==> src/rtl/sha3_sponge_sequencer.sv <==
// Absorb/squeeze sequencer for a single-round-per-cycle Keccak-f[1600] datapath.
// Issues per-cycle round enables, block XOR strobes, squeeze handshakes and state clears.
module sha3_sponge_sequencer #(
  parameter int R_BLOCK_SIZE = 1152,
  parameter int ROUNDS       = 24,
  parameter int OBLK_W       = 8
) (
  input  logic                      CLK,
  input  logic                      A_RST,
  input  logic                      CE,
  input  logic                      BLK_VALID,
  input  logic                      BLK_LAST,
  input  logic [OBLK_W-1:0]         OUT_BLOCKS,
  output logic                      BLK_READY,
  output logic                      ABSORB,
  output logic                      ROUND_EN,
  output logic [$clog2(ROUNDS)-1:0] ROUND_IDX,
  output logic                      STATE_CLR,
  output logic                      OUT_VALID,
  input  logic                      OUT_READY,
  output logic                      OUT_LAST,
  output logic                      BUSY
);

  localparam int            CW       = $clog2(ROUNDS);
  localparam logic [CW-1:0] LAST_RND = CW'(ROUNDS - 1);

  typedef enum logic [1:0] {
    S_IDLE,
    S_ROUNDS_RUN,
    S_SQUEEZE,
    S_CLEAR
  } state_t;

  // The rate is only carried for datapath consistency; reject impossible values early.
  if (ROUNDS < 2) begin : g_bad_rounds
    $error("sha3_sponge_sequencer: ROUNDS must be >= 2");
  end
  if (R_BLOCK_SIZE <= 0 || R_BLOCK_SIZE >= 1600) begin : g_bad_rate
    $error("sha3_sponge_sequencer: R_BLOCK_SIZE must lie in 1..1599");
  end

  state_t              state_q, state_d;
  logic [CW-1:0]       rnd_q, rnd_d;
  logic [OBLK_W-1:0]   sq_q, sq_d;
  logic                last_q, last_d;

  // NOTE: every signal driven here gets a default first, so no path leaves one
  // unassigned and no latch is inferred.
  always_comb begin
    state_d   = state_q;
    rnd_d     = rnd_q;
    sq_d      = sq_q;
    last_d    = last_q;
    BLK_READY = 1'b0;
    ABSORB    = 1'b0;
    ROUND_EN  = 1'b0;
    ROUND_IDX = '0;
    STATE_CLR = 1'b0;
    OUT_VALID = 1'b0;
    OUT_LAST  = 1'b0;
    BUSY      = 1'b0;

    if (!A_RST) begin
      BUSY = (state_q != S_IDLE);
      unique case (state_q)
        S_IDLE: begin
          BLK_READY = CE;
          if (CE && BLK_VALID) begin
            // Round 0 runs in the accept cycle on the freshly XORed state.
            ABSORB   = 1'b1;
            ROUND_EN = 1'b1;
            last_d   = BLK_LAST;
            if (BLK_LAST) begin
              sq_d = (OUT_BLOCKS == '0) ? OBLK_W'(1) : OUT_BLOCKS;
            end
            rnd_d   = CW'(1);
            state_d = S_ROUNDS_RUN;
          end
        end

        S_ROUNDS_RUN: begin
          if (CE) begin
            ROUND_EN  = 1'b1;
            ROUND_IDX = rnd_q;
            if (rnd_q == LAST_RND) begin
              rnd_d   = '0;
              state_d = last_q ? S_SQUEEZE : S_IDLE;
            end else begin
              rnd_d = rnd_q + CW'(1);
            end
          end
        end

        S_SQUEEZE: begin
          OUT_VALID = 1'b1;
          OUT_LAST  = (sq_q == OBLK_W'(1));
          if (CE && OUT_READY) begin
            if (OUT_LAST) begin
              state_d = S_CLEAR;
            end else begin
              // Another XOF block needs a bare permutation: no absorb, round 0 next cycle.
              sq_d    = sq_q - OBLK_W'(1);
              rnd_d   = '0;
              state_d = S_ROUNDS_RUN;
            end
          end
        end

        S_CLEAR: begin
          if (CE) begin
            STATE_CLR = 1'b1;
            last_d    = 1'b0;
            state_d   = S_IDLE;
          end
        end

        default: state_d = S_IDLE;
      endcase
    end
  end

  // NOTE: sequential state uses non-blocking assignments so every register
  // samples its pre-edge value regardless of statement order.
  always_ff @(posedge CLK) begin
    if (A_RST) begin
      state_q <= S_IDLE;
      rnd_q   <= '0;
      sq_q    <= '0;
      last_q  <= 1'b0;
    end else if (CE) begin
      state_q <= state_d;
      rnd_q   <= rnd_d;
      sq_q    <= sq_d;
      last_q  <= last_d;
    end
  end

endmodule

==> config.mk <==
export PLATFORM = asap7
export DESIGN_NAME = sha3_sponge_sequencer
export DESIGN_NICKNAME = d
export VERILOG_FILES = /design/src/rtl/sha3_sponge_sequencer.sv
export SDC_FILE = /design/constraint.sdc
export NUM_CORES = 1
export LEC_CHECK = 0
export BUFFER_PORTS_ARGS = -buffer_cell BUFx2_ASAP7_75t_R
export CAP_MARGIN = 20
export CORE_ASPECT_RATIO = 1.75
export CORE_MARGIN = 0.5
export CORE_UTILIZATION = 42
export CORNER = BC
export CTS_CLUSTER_DIAMETER = 10
export DETAILED_ROUTE_END_ITERATION = 7
export SLEW_MARGIN = 0
export SYNTH_ARGS = -nofsm -noshare
export SYNTH_HDL_FRONTEND = slang
export SYNTH_SLANG_ARGS = --single-unit
==> constraint.sdc <==
# times in ps, capacitances in fF
create_clock -name CLK -period 350 [get_ports CLK]
set_input_delay 52.5 -clock CLK [delete_from_list [all_inputs] [get_ports CLK]]
set_output_delay 52.5 -clock CLK [all_outputs]
set_load 1 [all_outputs]
==> impl_metrics.tcl, run 1 <==
set metrics [dict create \
    layout-drive-gt1-share 0.321 \
    synth.area.top_cells "DFFHQNx1_ASAP7_75t_R, NOR2x1_ASAP7_75t_R, AOI221x1_ASAP7_75t_R" \
    setup_ws_ps 62.2 \
    horizontal_die_dimension_um 5.86 \
    syn-mean-instance-area_um2 0.123 \
    io_buffer_count 25 \
    drt_drc_violations_left 0 \
    seq_area_frac_synth 0.269 \
    end_kind "primary output" \
    synth_cell_types 29 \
    final.hold.worst_slack_ps 37.4 \
    fin_crit_sh 0.822 \
    cp_max_fo 18 \
    slew_headroom 0.644 \
    worst-slew-pin-transition_ps 114 \
    synth_top_area_share 0.269 \
    wl_per_cell_um 1.68 \
    routed-via-count 1393 \
    finalSetupViolations 0 \
    detail-route-antenna-nets 0 \
    total_power_uw 159 \
    max-vdd-ir-drop_mv 2.59 \
    postSynthNetCount 155 \
    tritoncts "built" \
    cts_bufs_inserted 3 \
    netlist_instances 141 \
    power-per-cell-area_nw_per_um2 7720 \
    worst_setup_path_class "flip-flop to primary output" \
    leakage_uw 0.0108 \
    clkSinkCount 16 \
    cts_repair_resize_count 0 \
    grt_setup_unrepaired "no" \
    crit_path_start_kind "flip-flop" \
    detail_route.first_pass.iterations 4 \
    hpwl_um 305 \
    synth-seq-cells 16 \
    cp_data_arrival_time_ps 235 \
    maxClockFrequency_mhz 3470 \
    preCtsSetupSlack_ps 104 \
    yosysMostFrequentCell "INVx1_ASAP7_75t_R" \
    filler_cell_count 245 \
    grt_pass1_vias 1400 \
    synthToLayoutAreaGrowth_pct 18.7 \
    start_util 0.431 \
    period_needed_ps 288 \
    core_region_area_um2 40.2 \
    postSynth.topFlopCell "DFFHQNx1_ASAP7_75t_R" \
    placement_rows 31 \
    die_height_um 9.50 \
    cts.hold.buffers_added 0 \
    yosys.area.top_type "DFFHQNx1_ASAP7_75t_R" \
    root_buffer "BUFx2_ASAP7_75t_R" \
    final-max-slew-violation-count 0 \
    hold_violations 0 \
    io_pins 26 \
    post_cts.repair.setup_buffers 0 \
    synth_top_cells_by_count "INVx1_ASAP7_75t_R, DFFHQNx1_ASAP7_75t_R, NOR2x1_ASAP7_75t_R, AND3x1_ASAP7_75t_R, OR3x1_ASAP7_75t_R" \
    timing.clock.skew_ps 3.04 \
    layout.nets 177 \
    worst_skew_pair.late_latency_ps 33 \
    postSynth.asyncResetShare 0 \
    grt_pass1_wl_um 615 \
    cts.reportedPaths.clkPinSlew_ps 22 \
    routabilityCongestion 0.516 \
    clk_path_buf_depth 2 \
    summed_negative_setup_slack_over_all_endpoints_ps 0 \
    post_drt_via_cell_ratio 6.22 \
    area_of_the_die_um2 55.7 \
    antenna-diode-count 0 \
    groute.usage.overall 0.0887 \
    max-cap-violations 0 \
    grt_overflow_total 0 \
    synth.cell_area_um2 17.4 \
    outcome "finished, final reports clean" \
    routed_wire_length_um 377 \
    synth.yosys.warnings 1 \
    h-tree-depth 1 \
    cp.required_ps 298 \
    hold_class "input port to flip-flop" \
    drt-initial-drc-count 32 \
    grt_max_degree 19 \
]
==> power by group <==
part	total [uW]	internal, uW	switching [uW]
Clock	41.3	18.5	22.8
Sequential	79.2	72.8	6.37
Combinational	38.5	16.8	21.7
Total	159	108	50.9
==> sequential cells by signal (all words and copies together), names as in the netlist <==
name,cells
last_q,1
rnd_q,5
sq_q,8
state_q,2
==> area by class of cell <==
cell class,instances,area (um2),share of cell area
clock buffers,4,0.335,0.0163
well taps,62,1.81,0.0878
inverters,18,0.816,0.0397
repair buffers,25,1.82,0.0885
flip-flops and latches,16,4.67,0.227
multi-input cells,99,11.1,0.541
==> metal layers <==
layer  part of all wire  GRT usage  wire (um)  vias up
M7                    0          0          0        -
M6                    0          0          0        0
M5                0.024     0.0283          9        0
M4                0.061     0.0198         23       10
M3                 0.60      0.228        227       74
M2                 0.31      0.142        116      747
M1                    -          -          -      562
==> path summary, 6_finish.rpt <==
path | cells after the start | end | slack, ps | startpoint
min | 2 | sq_q[0] | 37 | A_RST
max reg2reg | 4 | sq_q[4] | 112 | state_q[0]
min reg2reg | 1 | sq_q[7] | 46 | sq_q[7]
max | 5 | ROUND_IDX[1] | 62 | state_q[0]
==> critical path, stage by stage (launching register included) <==
cell                  delay, ps
DFFHQNx1_ASAP7_75t_R         85
INVx1_ASAP7_75t_R            28
NAND2x1_ASAP7_75t_R          26
OR3x1_ASAP7_75t_R            32
NOR2x1_ASAP7_75t_R           11
BUFx2_ASAP7_75t_R            16
==> placed cells by master (no fill, tap or decap) <==
master                netlist  routed
AO211x2_ASAP7_75t_R         1       1
AOI21x1_ASAP7_75t_R         4       4
INVx1_ASAP7_75t_R          17      17
AOI221x1_ASAP7_75t_R        6       6
OA211x2_ASAP7_75t_R         7       7
AND5x1_ASAP7_75t_R          2       2
AND2x4_ASAP7_75t_R          1       1
AO21x1_ASAP7_75t_R          5       5
AO32x1_ASAP7_75t_R          7       7
BUFx2_ASAP7_75t_R           6      28
OR3x1_ASAP7_75t_R           8       8
INVx3_ASAP7_75t_R           1       1
AND4x2_ASAP7_75t_R          1       1
OA21x2_ASAP7_75t_R          4       4
AOI211x1_ASAP7_75t_R        1       1
OAI21x1_ASAP7_75t_R         4       4
AND5x2_ASAP7_75t_R          1       1
AND3x1_ASAP7_75t_R         10      10
NAND2x1_ASAP7_75t_R         5       5
NOR2x1_ASAP7_75t_R         15      15
NOR2x2_ASAP7_75t_R          2       2
AND2x2_ASAP7_75t_R          4       4
NOR3x1_ASAP7_75t_R          1       1
AO22x1_ASAP7_75t_R          1       1
AND4x1_ASAP7_75t_R          3       3
OR4x1_ASAP7_75t_R           5       5
DFFHQNx1_ASAP7_75t_R       16      16
BUFx4f_ASAP7_75t_R          0       1
AO31x2_ASAP7_75t_R          1       1
==> cells by family after synthesis <==
family | share of synthesized area
buf+inv | 0.0891
compound gates | 0.312
flops | 0.269
simple gates | 0.330
==> stage by stage <==
| step | util | std cells | area [um2] |
|---|---|---|---|
| floorplan | - | 141 | 17.4 |
| global placement | 0.503 | 220 | 20.3 |
| detailed placement | 0.503 | 220 | 20.3 |
| CTS | 0.512 | 224 | 20.6 |
| global route | 0.512 | 224 | 20.6 |
| finish | 0.512 | 224 | 20.6 |
Note: power is estimated with default switching activity, not from simulation.
==> inputs of run 2 (changes only) <==
Clock period 350 ps to 280 ps, I/O delays scaled along.
==> run 2 against run 1 <==
- cell area grew 1.3%
- count of clock-buffer cells in the layout is the same
- register-to-register slack lost 35 ps
- final cell count grew 1.3%
- die area is the same
- clock skew shrank 0.69 ps
- sequential cell count is the same
- critical path depth is the same
- first-iteration DRC count shrank 13%
- global-route usage shrank 0.14 points
- total power grew 26%
- combinational power grew 34%
- critical path type unchanged
==> impl_metrics.tcl, run 2 (synthesis results as in run 1) <==
set metrics [dict create \
    area_of_the_die_um2 55.7 \
    crit_path_max_incr_delay_ps 37 \
    cts_bufs_inserted 3 \
    mostFrequentLayoutCells "BUFx2_ASAP7_75t_R, INVx1_ASAP7_75t_R, DFFHQNx1_ASAP7_75t_R" \
    drt-initial-drc-count 28 \
    cp.required_ps 238 \
    outcome "finished, final reports clean" \
    post_drt_via_cell_ratio 6.25 \
    worstPathCellList "BUFx3 > INVx3 > AND5x2 > AND3x1 > BUFx2" \
    timing.clock.skew_ps 2.36 \
    tritoncts "built" \
    worst_setup_path_class "flip-flop to primary output" \
    area_post_placement_um2 20.5 \
    wl_per_cell_um 1.67 \
    clockPowerShare 0.264 \
    power.net_switching_uw 64.8 \
    cp_data_arrival_time_ps 183 \
    fin_crit_sh 0.802 \
    intPower_uw 136 \
    hold_path.startpoint "A_RST" \
    detail_route.first_pass.iterations 2 \
    cp_max_fo 13 \
    power.switching_fraction 0.323 \
    layout-drive-gt1-share 0.333 \
    grt_pass1_vias 1383 \
    finalSetupViolations 0 \
    end_kind "primary output" \
    cts.hold.buffers_added 0 \
    slowest_stage "DFFHQNx1_ASAP7_75t_R" \
    max-cap-violations 0 \
    timing.rr.start "state_q[1]" \
    io_buffer_count 25 \
    number_of_stages_on_the_worst_hold_path 2 \
    grt_overflow_total 0 \
    worst_skew_pair.late_latency_ps 33 \
    routed_wire_length_um 380 \
    maxClockFrequency_mhz 4450 \
    antenna-diode-count 0 \
    layout.nets 180 \
    grt_max_degree 17 \
    cts_repair_resize_count 0 \
    top_register "sq_q" \
    whs_endpoint "sq_q[0]" \
    detail-route-antenna-nets 0 \
    hold_violations 0 \
    grt_setup_unrepaired "no" \
    cts.reportedPaths.clkPinSlew_ps 22 \
    leakage_uw 0.0112 \
    register_share_of_total_power 0.479 \
    routabilityCongestion 0.518 \
    registers_with_the_most_flip_flops "sq_q x8, rnd_q x5, state_q x2" \
    r2r_cells 6 \
    max-vdd-ir-drop_mv 2.98 \
    worst-slew-pin-transition_ps 68.5 \
    drt_drc_violations_left 0 \
    layout_commonest_cell "BUFx2_ASAP7_75t_R" \
    reg2reg_setup_slack_ps 77 \
    horizontal_die_dimension_um 5.86 \
    hpwl_um 307 \
    hold_class "input port to flip-flop" \
    clk_path_buf_depth 2 \
    comb_power_share 0.257 \
    io_pins 26 \
    root_buffer "BUFx2_ASAP7_75t_R" \
    post_cts.repair.setup_buffers 0 \
    routed-via-count 1418 \
    summed_negative_setup_slack_over_all_endpoints_ps 0 \
    clkSinkCount 16 \
    postLayoutCellArea_um2 20.8 \
    start_util 0.431 \
    slew_headroom 0.786 \
    power-per-cell-area_nw_per_um2 9620 \
    h-tree-depth 1 \
    groute.usage.overall 0.0873 \
    grt_pass1_wl_um 610 \
    core_region_area_um2 40.2 \
    filler_cell_count 249 \
    crit_path_start_kind "flip-flop" \
    die_height_um 9.50 \
    period_needed_ps 224 \
    placement_rows 31 \
    crit-reg2reg-capture "sq_q[4]" \
    final-max-slew-violation-count 0 \
    synthToLayoutAreaGrowth_pct 20.2 \
    largest_reg_flops 8 \
]
==> run 2: how the worst max path moves through the flow <==
| stage | startpoint | to | slack, ps | cells past startpoint |
|---|---|---|---|---|
| CTS | state_q[1] | OUT_LAST | 57 | 5 |
| global route | state_q[1] | OUT_LAST | 52 | 5 |
| global placement | state_q[1] | sq_q[1] | 77 | 6 |
| detailed placement | state_q[1] | sq_q[3] | 74 | 6 |
| floorplan | state_q[1] | rnd_q[4] | 92 | 5 |
| finish | state_q[1] | OUT_LAST | 56 | 5 |
==> run 2: final cells by class <==
type | instances | area, um2 | share of cell area
multi-input cells | 99 | 11.1 | 0.534
clock buffers | 4 | 0.335 | 0.0161
well taps | 62 | 1.81 | 0.0867
inverters | 18 | 0.816 | 0.0392
repair buffers | 28 | 2.08 | 0.100
flip-flops and latches | 16 | 4.67 | 0.224
==> run 2: power by group through the flow <==
stage / clock network, uW / logic (uW) / registers [uW]
floorplan: 0 / 43.8 / 97.9
global placement: 0 / 51.1 / 99.4
detailed placement: 0 / 51.3 / 99.5
CTS: 53.8 / 51.4 / 96.1
global route: 55.3 / 53.5 / 96.4
finish: 53.0 / 51.6 / 96.1
==> run 2: stage by stage <==
stage | power, uW | utilization | cells | setup slack [ps] | hold slack [ps]
6_report | 201 | 0.518 | 227 | 55.5 | 26.5
5_1_grt | 205 | 0.518 | 227 | 51.9 | 26.6
3_5_place_dp | 151 | 0.510 | 223 | 73.9 | 44.4
3_3_place_gp | 151 | 0.510 | 223 | 77.2 | 45.5
4_1_cts | 201 | 0.518 | 227 | 56.5 | 25.8
2_1_floorplan | 142 | - | 141 | 92.4 | 41.4
==> run 2: critical path: cells and delay by family (launching register included) <==
kind	cells	cell delay (ps)
simple gates	2	57
flops	1	37
buf+inv	3	54
==> run 2: routing by layer <==
layer | wire [um] | up-vias | GRT usage
M7 | 0 | - | 0
M6 | 0 | 0 | 0
M5 | 5 | 0 | 0.0245
M4 | 22 | 9 | 0.0137
M3 | 231 | 71 | 0.214
M2 | 121 | 770 | 0.161
M1 | - | 568 | -
